<file path="src/rtl/dram_ref_reader_pkg.sv">
// Shared types and constants for the DRAM reference reader.
package dram_ref_reader_pkg;

   localparam int ADDR_W = 25;
   localparam int LEN_W  = 25;

   typedef enum logic [1:0] {
      IDLE  = 2'd0,
      FETCH = 2'd1,
      DRAIN = 2'd2
   } state_e;

endpackage

</file>
<file path="src/rtl/dram_ref_reader_if.sv">
// Request, DRAM read and reference-block signals of one reader instance.
// master is the reader's view, slave is the engine/DRAM-controller view.
interface dram_ref_reader_if
   import dram_ref_reader_pkg::*;
#(
   parameter int REF_LENGTH = 256,
   parameter int DRAM_WIDTH = 256
);

   logic [ADDR_W-1:0]       ref_addr_in;
   logic [LEN_W-1:0]        ref_length_in;
   logic                    ref_info_valid;
   logic                    busy_out;
   logic [ADDR_W-1:0]       dram_rd_addr_out;
   logic                    dram_rd_req_out;
   logic                    dram_rd_ack;
   logic [DRAM_WIDTH-1:0]   dram_rd_data;
   logic                    dram_rd_data_valid;
   logic [2*REF_LENGTH-1:0] ref_seq_block_out;
   logic                    ref_seq_block_valid_out;
   logic                    ref_seq_block_rdy;

   modport master (
      input  ref_addr_in, ref_length_in, ref_info_valid,
      input  dram_rd_ack, dram_rd_data, dram_rd_data_valid,
      input  ref_seq_block_rdy,
      output busy_out, dram_rd_addr_out, dram_rd_req_out,
      output ref_seq_block_out, ref_seq_block_valid_out
   );

   modport slave (
      output ref_addr_in, ref_length_in, ref_info_valid,
      output dram_rd_ack, dram_rd_data, dram_rd_data_valid,
      output ref_seq_block_rdy,
      input  busy_out, dram_rd_addr_out, dram_rd_req_out,
      input  ref_seq_block_out, ref_seq_block_valid_out
   );

endinterface

</file>
<file path="src/rtl/dram_ref_reader_ref_block_fifo.sv">
// First-word-fall-through block FIFO; count feeds the reader's credit check.
module ref_block_fifo #(
   parameter int  WIDTH = 512,
   parameter int  DEPTH = 4,
   localparam int PTR_W = $clog2(DEPTH),
   localparam int CNT_W = $clog2(DEPTH + 1)
) (
   input  logic             clk,
   input  logic             rst,
   input  logic             push,
   input  logic [WIDTH-1:0] push_data,
   input  logic             pop,
   output logic [WIDTH-1:0] out_data,
   output logic             out_valid,
   output logic [CNT_W-1:0] count
);

   logic [WIDTH-1:0] mem [DEPTH];
   logic [PTR_W-1:0] wr_ptr;
   logic [PTR_W-1:0] rd_ptr;
   logic [CNT_W-1:0] count_q;
   logic [CNT_W-1:0] count_d;
   logic             valid_q;

   assign count_d = count_q + CNT_W'(push) - CNT_W'(pop);

   always_ff @(posedge clk) begin
      if (rst) begin
         wr_ptr  <= '0;
         rd_ptr  <= '0;
         count_q <= '0;
         valid_q <= 1'b0;
         // NOTE: storage is cleared too, because the head entry drives a
         // module output that must read as zero straight out of reset.
         for (int i = 0; i < DEPTH; i++) mem[i] <= '0;
      end else begin
         // NOTE: every state update here is non-blocking so all registers
         // see pre-edge values; blocking would create order-dependent races.
         if (push) begin
            mem[wr_ptr] <= push_data;
            wr_ptr      <= wr_ptr + 1'b1;
         end
         if (pop) rd_ptr <= rd_ptr + 1'b1;
         count_q <= count_d;
         valid_q <= (count_d != '0);
      end
   end

   assign out_data  = mem[rd_ptr];
   assign out_valid = valid_q;
   assign count     = count_q;

endmodule

</file>
<file path="src/rtl/dram_ref_reader.sv">
// Fetches reference blocks from DRAM and streams them to a Smith-Waterman engine.
// Optional DRAM_REF_READER_STATS_EN adds stall/wait cycle counters.
module dram_ref_reader
   import dram_ref_reader_pkg::*;
#(
   parameter int REF_LENGTH = 256,
   parameter int DRAM_WIDTH = 256,
   parameter int FIFO_DEPTH = 4
) (
   input  logic                clk,
   input  logic                rst,
   dram_ref_reader_if.master   bus
`ifdef DRAM_REF_READER_STATS_EN
   ,
   output logic [31:0]         stall_cycles_out,
   output logic [31:0]         dram_wait_cycles_out
`endif
);

   localparam int BLK_W  = 2 * REF_LENGTH;
   localparam int BEATS  = BLK_W / DRAM_WIDTH;
   localparam int BEAT_W = (BEATS > 1) ? $clog2(BEATS) : 1;
   localparam int CNT_W  = $clog2(FIFO_DEPTH + 1);
   localparam int SUM_W  = CNT_W + 1;
   localparam logic [BEAT_W-1:0] LAST_BEAT = BEAT_W'(BEATS - 1);

   state_e            state_q, state_d;
   logic              busy_q, busy_d;
   logic              req_q, req_d;
   logic [ADDR_W-1:0] addr_q, addr_d;
   logic [ADDR_W-1:0] next_addr_q, next_addr_d;
   logic [LEN_W-1:0]  len_q, len_d;
   logic [LEN_W-1:0]  blocks_req_q, blocks_req_d;
   logic [LEN_W-1:0]  delivered_q, delivered_d;
   logic [BEAT_W-1:0] req_beat_q, req_beat_d;
   logic [BEAT_W-1:0] rx_beat_q, rx_beat_d;
   logic [CNT_W-1:0]  in_flight_q, in_flight_d;
   logic [BLK_W-1:0]  pack_q, pack_d;

   logic              push;
   logic [BLK_W-1:0]  push_data;
   logic              pop;
   logic              start_blk;
   logic              credit;
   logic [BLK_W-1:0]  fifo_data;
   logic              fifo_valid;
   logic [CNT_W-1:0]  fifo_count;

   ref_block_fifo #(
      .WIDTH (BLK_W),
      .DEPTH (FIFO_DEPTH)
   ) u_fifo (
      .clk       (clk),
      .rst       (rst),
      .push      (push),
      .push_data (push_data),
      .pop       (pop),
      .out_data  (fifo_data),
      .out_valid (fifo_valid),
      .count     (fifo_count)
   );

   // A new block may start only if every block already in flight still has
   // a FIFO slot reserved, so returning beats never need to be dropped.
   assign credit = (SUM_W'(fifo_count) + SUM_W'(in_flight_q)) < SUM_W'(FIFO_DEPTH);
   assign pop    = fifo_valid && bus.ref_seq_block_rdy;

   always_comb begin
      // NOTE: every variable gets its default first so no path leaves one
      // unassigned, which would otherwise infer a latch.
      state_d      = state_q;
      req_d        = req_q;
      addr_d       = addr_q;
      next_addr_d  = next_addr_q;
      len_d        = len_q;
      blocks_req_d = blocks_req_q;
      delivered_d  = delivered_q;
      req_beat_d   = req_beat_q;
      rx_beat_d    = rx_beat_q;
      pack_d       = pack_q;
      push         = 1'b0;
      push_data    = pack_q;
      start_blk    = 1'b0;

      if (pop) delivered_d = delivered_q + 1'b1;

      // Return path: beats arrive in request order and cannot be stalled.
      if (bus.dram_rd_data_valid) begin
         for (int i = 0; i < BEATS; i++) begin
            if (rx_beat_q == BEAT_W'(i)) push_data[i*DRAM_WIDTH +: DRAM_WIDTH] = bus.dram_rd_data;
         end
         pack_d = push_data;
         if (rx_beat_q == LAST_BEAT) begin
            push      = 1'b1;
            rx_beat_d = '0;
         end else begin
            rx_beat_d = rx_beat_q + 1'b1;
         end
      end

      unique case (state_q)
         IDLE: begin
            if (bus.ref_info_valid && (bus.ref_length_in != '0)) begin
               state_d      = FETCH;
               len_d        = bus.ref_length_in;
               blocks_req_d = '0;
               delivered_d  = '0;
               req_beat_d   = '0;
               req_d        = 1'b1;
               addr_d       = bus.ref_addr_in;
               next_addr_d  = bus.ref_addr_in + 1'b1;
               start_blk    = 1'b1;
            end
         end
         FETCH: begin
            if (req_q) begin
               if (bus.dram_rd_ack) begin
                  if (req_beat_q != LAST_BEAT) begin
                     req_beat_d  = req_beat_q + 1'b1;
                     addr_d      = next_addr_q;
                     next_addr_d = next_addr_q + 1'b1;
                  end else begin
                     req_beat_d   = '0;
                     blocks_req_d = blocks_req_q + 1'b1;
                     if (blocks_req_q + 1'b1 == len_q) begin
                        req_d   = 1'b0;
                        state_d = DRAIN;
                     end else if (credit) begin
                        start_blk   = 1'b1;
                        addr_d      = next_addr_q;
                        next_addr_d = next_addr_q + 1'b1;
                     end else begin
                        req_d = 1'b0;
                     end
                  end
               end
            end else if (credit) begin
               start_blk   = 1'b1;
               req_d       = 1'b1;
               addr_d      = next_addr_q;
               next_addr_d = next_addr_q + 1'b1;
            end
         end
         DRAIN: begin
            if (pop && (delivered_q + 1'b1 == len_q)) state_d = IDLE;
         end
         default: state_d = IDLE;
      endcase

      busy_d      = (state_d != IDLE);
      in_flight_d = in_flight_q + CNT_W'(start_blk) - CNT_W'(push);
   end

   always_ff @(posedge clk) begin
      if (rst) begin
         state_q      <= IDLE;
         busy_q       <= 1'b0;
         req_q        <= 1'b0;
         addr_q       <= '0;
         next_addr_q  <= '0;
         len_q        <= '0;
         blocks_req_q <= '0;
         delivered_q  <= '0;
         req_beat_q   <= '0;
         rx_beat_q    <= '0;
         in_flight_q  <= '0;
         pack_q       <= '0;
      end else begin
         state_q      <= state_d;
         busy_q       <= busy_d;
         req_q        <= req_d;
         addr_q       <= addr_d;
         next_addr_q  <= next_addr_d;
         len_q        <= len_d;
         blocks_req_q <= blocks_req_d;
         delivered_q  <= delivered_d;
         req_beat_q   <= req_beat_d;
         rx_beat_q    <= rx_beat_d;
         in_flight_q  <= in_flight_d;
         pack_q       <= pack_d;
      end
   end

   assign bus.busy_out                = busy_q;
   assign bus.dram_rd_req_out         = req_q;
   assign bus.dram_rd_addr_out        = addr_q;
   assign bus.ref_seq_block_out       = fifo_data;
   assign bus.ref_seq_block_valid_out = fifo_valid;

`ifdef DRAM_REF_READER_STATS_EN
   logic        capture;
   logic [31:0] stall_q;
   logic [31:0] wait_q;

   assign capture = (state_q == IDLE) && bus.ref_info_valid && (bus.ref_length_in != '0);

   always_ff @(posedge clk) begin
      if (rst || capture) begin
         stall_q <= '0;
         wait_q  <= '0;
      end else begin
         if (fifo_valid && !bus.ref_seq_block_rdy && (stall_q != '1)) stall_q <= stall_q + 1'b1;
         if (req_q && !bus.dram_rd_ack && (wait_q != '1)) wait_q <= wait_q + 1'b1;
      end
   end

   assign stall_cycles_out     = stall_q;
   assign dram_wait_cycles_out = wait_q;
`endif

endmodule

</file>
<file path="src/flat_wrapper.sv">
// flat-port wrapper written by rule: the top's interface ports become plain ports
module dram_ref_reader_flat import dram_ref_reader_pkg::*;
#(
   parameter int REF_LENGTH = 256,
   parameter int DRAM_WIDTH = 256,
   parameter int FIFO_DEPTH = 4
)
  (clk, rst, bus_ref_addr_in, bus_ref_length_in, bus_ref_info_valid, bus_dram_rd_ack, bus_dram_rd_data, bus_dram_rd_data_valid, bus_ref_seq_block_rdy, bus_busy_out, bus_dram_rd_addr_out, bus_dram_rd_req_out, bus_ref_seq_block_out, bus_ref_seq_block_valid_out);
  dram_ref_reader_if #(.REF_LENGTH(REF_LENGTH), .DRAM_WIDTH(DRAM_WIDTH)) bus_i ();
  input  logic clk;
  input  logic rst;
  input wire logic [$bits(bus_i.ref_addr_in)-1:0] bus_ref_addr_in;
  input wire logic [$bits(bus_i.ref_length_in)-1:0] bus_ref_length_in;
  input wire logic [$bits(bus_i.ref_info_valid)-1:0] bus_ref_info_valid;
  input wire logic [$bits(bus_i.dram_rd_ack)-1:0] bus_dram_rd_ack;
  input wire logic [$bits(bus_i.dram_rd_data)-1:0] bus_dram_rd_data;
  input wire logic [$bits(bus_i.dram_rd_data_valid)-1:0] bus_dram_rd_data_valid;
  input wire logic [$bits(bus_i.ref_seq_block_rdy)-1:0] bus_ref_seq_block_rdy;
  output wire logic [$bits(bus_i.busy_out)-1:0] bus_busy_out;
  output wire logic [$bits(bus_i.dram_rd_addr_out)-1:0] bus_dram_rd_addr_out;
  output wire logic [$bits(bus_i.dram_rd_req_out)-1:0] bus_dram_rd_req_out;
  output wire logic [$bits(bus_i.ref_seq_block_out)-1:0] bus_ref_seq_block_out;
  output wire logic [$bits(bus_i.ref_seq_block_valid_out)-1:0] bus_ref_seq_block_valid_out;
  assign bus_i.ref_addr_in = bus_ref_addr_in;
  assign bus_i.ref_length_in = bus_ref_length_in;
  assign bus_i.ref_info_valid = bus_ref_info_valid;
  assign bus_i.dram_rd_ack = bus_dram_rd_ack;
  assign bus_i.dram_rd_data = bus_dram_rd_data;
  assign bus_i.dram_rd_data_valid = bus_dram_rd_data_valid;
  assign bus_i.ref_seq_block_rdy = bus_ref_seq_block_rdy;
  assign bus_busy_out = bus_i.busy_out;
  assign bus_dram_rd_addr_out = bus_i.dram_rd_addr_out;
  assign bus_dram_rd_req_out = bus_i.dram_rd_req_out;
  assign bus_ref_seq_block_out = bus_i.ref_seq_block_out;
  assign bus_ref_seq_block_valid_out = bus_i.ref_seq_block_valid_out;
  dram_ref_reader #(.REF_LENGTH(REF_LENGTH), .DRAM_WIDTH(DRAM_WIDTH), .FIFO_DEPTH(FIFO_DEPTH)) u_core (.clk(clk), .rst(rst), .bus(bus_i));
endmodule
</file>
<file path="config.mk">
export PLATFORM = asap7
export DESIGN_NAME = dram_ref_reader_flat
export DESIGN_NICKNAME = d
export VERILOG_FILES = /design/src/rtl/dram_ref_reader_pkg.sv /design/src/rtl/dram_ref_reader_if.sv /design/src/rtl/dram_ref_reader_ref_block_fifo.sv /design/src/rtl/dram_ref_reader.sv /design/src/flat_wrapper.sv
export SDC_FILE = /design/constraint.sdc
export NUM_CORES = 2
export LEC_CHECK = 0
export BUFFER_PORTS_ARGS = -buffer_cell BUFx2_ASAP7_75t_R
export CORE_MARGIN = 2
export CORE_UTILIZATION = 45
export CORNER = TC
export CTS_CLUSTER_DIAMETER = 20
export CTS_CLUSTER_SIZE = 14
export DETAILED_ROUTE_END_ITERATION = 8
export HOLD_SLACK_MARGIN = 8.0
export PLACE_DENSITY = 0.68
export SKIP_CTS_REPAIR_TIMING = 1
export SLEW_MARGIN = 20
export SYNTH_ARGS = -nofsm -noshare
export SYNTH_HDL_FRONTEND = slang
export SYNTH_SLANG_ARGS = --single-unit
</file>
<file path="constraint.sdc">
# times in ps, capacitances in fF
create_clock -name clk -period 1001 [get_ports clk]
set_input_delay 150.15 -clock clk [delete_from_list [all_inputs] [get_ports clk]]
set_output_delay 150.15 -clock clk [all_outputs]
set_load 10 [all_outputs]
</file>
; Yosys cells after proc, flatten, opt, wreduce, memory -nomap -nowiden
; Memories as Yosys holds them, arrays and structs flattened. A register that Yosys moved wholly into a read port is not among the register bits.
; Index checks and enable logic that the tools add are counted.
[totals]
in_bits = 312
regBits = 654
word_cells = 117
ramBits = 2048
mem_count = 1
out_inout_bits = 540
[memory_table]
columns = name, depth, word_bits, read_ports, rd_clocked_by_memory_dff, write_ports, line
row1 = u_core.u_fifo.mem, 4, 512, 1, 1, 4, dram_ref_reader_ref_block_fifo.sv:18  ; logic [WIDTH-1:0] mem [DEPTH];
[op_classes]
n_lt_le_gt_ge = 1
addsub = 13
mux = 62
eq_ne = 10
reduce_logical = 14
[op_table]
columns = operator, n
row1 = 2-to-1 mux 512 bit, 2
row2 = 2-to-1 mux 256 bit, 2
row3 = OR reduction 512 bit, 1
row4 = 2-to-1 mux 25 bit, 19
row5 = one-hot mux 25 bit (2 select lines), 3
row6 = "adder 25 x 1 -> 25 bit, second input constant", 4
row7 = == test 25 bit, 2
row8 = nonzero test 25 bit, 1
row9 = 2-to-1 mux 1 bit, 23
row10 = 2-to-1 mux 2 bit, 9
row11 = AND reduction 4 bit, 2
row12 = adder 3 x 1 -> 3 bit, 2
row13 = "!= test 2 x 1 -> 1 bit, second input constant", 3
row14 = one-hot mux 1 bit (2 select lines), 3
row15 = one-hot mux 2 bit (3 select lines), 1
row16 = subtractor 3 x 1 -> 3 bit, 2
row17 = AND reduction 5 bit, 1
row18 = "adder 2 x 1 -> 2 bit, second input constant", 2
row19 = adder 3 x 3 -> 4 bit, 1
row20 = "less-than comparator 4 x 3 -> 1 bit, second input constant", 1
row21 = "!= test 4 bit, second input constant", 1
row22 = AND reduction 2 bit, 2
row23 = nonzero test 2 bit, 2
row24 = logical AND 1 bit, 3
row25 = 7 further kinds, 8

; Longest topological paths before layout
[logic_depth]
depth_word = 10
mapped_depth = 14
depth_no_buf = 12

; By module
; From an unflattened synthesis, not the netlist that was laid out.
[unflattened]
cells_unflattened = 15411
area_unflattened_um2 = 1947.072
[by_module_without_submodules]
columns = module, seq_area_each_um2, instances, cells_each, area_per_inst_um2
row1 = ref_block_fifo, 600.113, 1, 12109, 1511.990
row2 = dram_ref_reader, 188.374, 1, 3302, 435.082

; Worst setup path before layout
; OpenSTA, ideal clock, no wires.
[synth_timing]
path_kind = input to register
start = in bus_ref_length_in[18]
end = reg u_core.addr_q[0], in the netlist u_core.bus.dram_rd_addr_out[0]
n_path_buf = 3
path_slack_ps = 474.9
arrival_time_ps = 506.0
t_required_ps = 980.9
stages = 12
setup_time_ps = 20.1
path_cell_list = OR4x1 OR5x1 OR5x1 AND3x1 BUFx2 AO21x1 BUFx2 INVx2 AOI21x1 NAND2x2 BUFx6f OA211x2
[synth_between]
elab_chain_cells = 4
[synth_rtl]
columns = item, line
row1 = from (decl), flat_wrapper.sv:13  ; input wire logic [$bits(bus_i.ref_length_in)-1:0] bus_ref_length_in;
row2 = nonzero test 25 bit, dram_ref_reader.sv:103  ; if (bus.ref_info_valid && (bus.ref_length_in != '0)) begin
row3 = logical AND 1 bit, dram_ref_reader.sv:103
row4 = != test 2 x 1 -> 1 bit (no source line), n/a
row5 = AND reduction 4 bit (no source line), n/a
row6 = to (signal assigned), dram_ref_reader.sv:172  ; addr_q <= addr_d;
row7 = to (decl), dram_ref_reader.sv:30  ; logic [ADDR_W-1:0] addr_q, addr_d;
; No other way between the ends.
; A chain may end at the register's enable or synchronous reset.

==> results list <==
- In this run the cell area of the synthesized design comes to 1577 um2.
- After layout, the worst setup slack is between 90 and 100 ps.
- STA classifies the critical path endpoint as an output pin.
- The signal on the critical path passes through INVx4, BUFx6f, BUFx24, BUFx24, OA211x2, AO21x1, BUFx2.
- RSZ-0062 raised after global routing: false
- The share of total power dissipated in combinational logic is 0.151.
- Total half-perimeter wirelength after legalization and detailed placement: 27640 um
- Worst EP required: 851 ps
- Std-Cell Rows: approximately 220
- Total power for the finished layout comes to 7.231 mW.
- Worst setup slack before clock tree synthesis: 269.2 ps
- Proportion of power drawn by flip-flops and latches: 0.428
- Critical Path Most Common Cell: BUFx24_ASAP7_75t_R
- Initial Util: 0.4532
- In this run, synthesis produced a sequential element count of 2448.
* Switching fraction of total power: 0.2631
- Clock tree synthesis inserted a total of 196 buffers.
- Vias in the first global route: between 90000 and 100k
- Buffers plus inverters on the worst setup path: 5
- Net count, final: approximately 12000
- The number of nets in the synthesized netlist is between 10000 and 15000.
* Type of element launching the critical path: register
* Grt ovf: 0
- Wire length of the first global-routing pass: 61530 um
- Root Buffer Master: BUFx16f_ASAP7_75t_R
- Crit Path Class: register to output pin
- FFs w/ async S/R, synth: 0
- Counting every sink on the clock net gives 2448.
- The detail route stage leaves a number of antenna-violating nets equal to 0.
- Entering global routing, the biggest net connects 181 pins.
- Number of synthesis warnings: 1
- Synthesis handed over a netlist of about 12000 instances.
- Final Wtd Congestion: 0.5833
- In this run the critical register-to-register path is captured at u_core.bus.dram_rd_addr_out[0]$_SDFFE_PP0P_.
* Critical path arrival: 752 ps
- Max-cap violations in this run came to 0.
- Count of inserted antenna diode cells: 0
* Area grow syn2layout: 8.052%
* Main flop type after synthesis: DFFHQNx1_ASAP7_75t_R
* TritonCTS clock tree: built
- In this run the most critical hold path is launched from bus_dram_rd_data[207].
- After detailed routing, the total wire length is 42610 um.
- Core ar.: 3480 um2
- In this run the count of I/O pins placed on the die edge is approximately 850.
- Sequential-to-total area share from yosys stat: 0.4525
* Height of the chip: around 63 um
- Buffers on Ports: 851
* Top cell family by delay on the critical path: buffers and inverters
- IR drop worst, VDD: 0.002833 V
* Transition at the pin with the smallest max-transition slack: between 200 and 300 ps
* Clock Tree Buf Depth: 4
- Cell depth of the worst flop-to-flop path: 10
* Iteration-0 DRC count of the detailed router: 2472
* Post-synthesis average cell area: approximately 0.13 um2
* Fraction of layout cells with a size suffix above 1: 0.2382
* Min-Delay Endpoint: u_core.u_fifo.mem[3][463]$_DFFE_PP_
- Number of pins exceeding their max-slew limit in the final report: 0
- Post-detailed-route via-to-cell ratio: 8.858
- Setup slack on the worst reg-to-reg path comes out at 323 ps.
- Drt first pass iters: 4
- Worst-path cell with the longest stage delay: DFFHQNx3_ASAP7_75t_R
* Tightest hold margin: 42.33 ps
- Clock network fraction of design power: 0.420
- Internal Power: roughly 5.3 mW
* Average wire per cell in the routed design: 3.352 um
- Final cycle utilization of the critical path: 0.9015
* Reg2Reg Launch Point: u_core.blocks_req_q[0]$_SDFFE_PP0P_
* Sum of negative setup slack: 0 ps
- Die boundary width: 63.21 um
- At the later pin of the worst-skew pair, clock insertion delay measures 134 ps.
- Time the worst path needs with I/O delays and setup: 902.4 ps
- Fmax: 1.108 GHz
* Leak Pwr: 1654 nW
- For this design the total switching power over the nets is 1.902 mW.
- Worst-path maximum fanout: 75
- Critical path's largest stage delay: about 150 ps
* Die outline area: 3995 um2
* WHS Path Cells: 2
- Result of the run: complete, no violations
* Max Clock Skew: 13.82 ps
* Unique masters post-synth: 47
- The routed layout has 112590 vias.
- Min-Delay Path Class: input port to register
- Power spread over the standard cell area amounts to 4242 nW/um2.
- Headroom to the max-slew limit came out at 0.09298.
- Clock-pin transition on the worst setup and hold timing paths: 15 ps
- Total GRT Usage: 0.1221
- In the routed design, unresolved DRC markers number 0.
* Fin. Hold Viols: 0
- Setup violations remaining at the end of the flow were counted as 0.
- The H-tree was split into 4 levels.
[logic make-up after synthesis]
kind of cell,Yosys count,share of synthesized area
buffers and inverters,2695,0.09494
AND/OR/NAND/NOR,2215,0.1245
AO/OA/AOI/OAI,4360,0.3149
adder cells (fa/ha/maj),3,0.0003420
XOR/XNOR,126,0.01284
flip-flops,2448,0.4525
[flip-flops by register name, summed over array words and instances, names as in the netlist, 2 cells and up, named ones only]
register,flops
u_core.in_flight_q,3
u_core.bus.dram_rd_addr_out,25
u_core.u_fifo.wr_ptr,2
u_core.delivered_q,25
u_core.pack_q,256
u_core.u_fifo.rd_ptr,2
u_core.u_fifo.count,3
u_core.state_q,2
u_core.u_fifo.mem,2048
u_core.len_q,25
u_core.blocks_req_q,25
u_core.next_addr_q,25
[Yosys cell counts, drive strengths merged (26+ instances only)]
| cell type | n | area, um2 |
|---|---|---|
| XOR2 | 34 | 5.467 |
| OAI22 | 778 | 113.4 |
| AND2 | 301 | 26.39 |
| OA211 | 562 | 65.55 |
| OAI21 | 534 | 62.29 |
| NOR2 | 808 | 70.68 |
| AO21 | 1121 | 98.25 |
| DFFHQN | 2448 | 713.8 |
| AO22 | 257 | 33.72 |
| OR2 | 27 | 2.362 |
| OR3 | 322 | 28.17 |
| AND4 | 26 | 2.654 |
| INV | 1624 | 71.06 |
| XNOR2 | 92 | 14.78 |
| OA21 | 542 | 55.32 |
| BUF | 1071 | 78.70 |
| OR4 | 32 | 3.281 |
| AO32 | 513 | 59.84 |
| NAND2 | 592 | 51.90 |
| AND3 | 80 | 6.998 |
[area by class of cell]
| class | count | area (um2) |
|---|---|---|
| clock buffer | 206 | 85.25 |
| clock inverter | 10 | 3.732 |
| fill | 16176 | 1776 |
| inverter | 1624 | 71.15 |
| multi-input combinational | 6704 | 714.0 |
| sequential | 2448 | 713.9 |
| tap | 656 | 19.13 |
| timing repair buffer | 1063 | 97.31 |
[through the flow]
stage	util	cells	cell area [um2]
after floorplan	-	11847	1577
after global placement	0.4603	12461	1602
after detailed placement	0.4613	12472	1606
after CTS	0.4869	12688	1695
after global routing	0.4897	12711	1704
final	0.4897	12711	1704
[how the worst max path moves through the flow]
stage	endpoint	slack [ps]	cells after the start
6_report	bus_ref_seq_block_out[434]	99	7
5_1_grt	bus_ref_seq_block_out[146]	85	6
4_1_cts	bus_ref_seq_block_out[144]	114	5
3_5_place_dp	bus_ref_seq_block_out[144]	269	5
3_3_place_gp	bus_ref_seq_block_out[146]	282	5
2_1_floorplan	u_core.bus.dram_rd_addr_out[0]$_SDFFE_PP0P_	475	12
[cells in the final DEF, fill, tap and decap left out, drive strengths merged, types with 24 or more instances in the layout]
master	count
OR3	322
OA211	562
OR2	27
AND4	26
INV	1627
OAI21	534
AND3	80
XNOR2	92
XOR2	34
OR4	32
NAND2	592
AO32	513
OA21	542
DFFHQN	2448
NOR2	808
AO22	257
AO21	1121
AOI211	24
AND2	301
OAI22	778
BUF	1269
[layer usage]
metal,wire length (um),vias up,GRT usage,part of all wire
M1,-,40841,-,-
M6,10,8,0.00007655,0.00023
M2,15110,62718,0.2813,0.35
M5,1676,18,0.02795,0.039
M4,5337,1056,0.03714,0.13
M3,20480,7949,0.2481,0.48
M7,1,-,0,0.000023
[power by group through the flow]
stage | registers, mW | clock network, mW | logic (mW)
final | 3.10 | 3.04 | 1.09
after global routing | 3.10 | 3.14 | 1.13
after CTS | 3.10 | 3.05 | 1.07
after detailed placement | 3.18 | 0 | 1.07
after global placement | 3.18 | 0 | 1.06
after floorplan | 3.16 | 0 | 0.873
(Power assumes the default switching activity.)
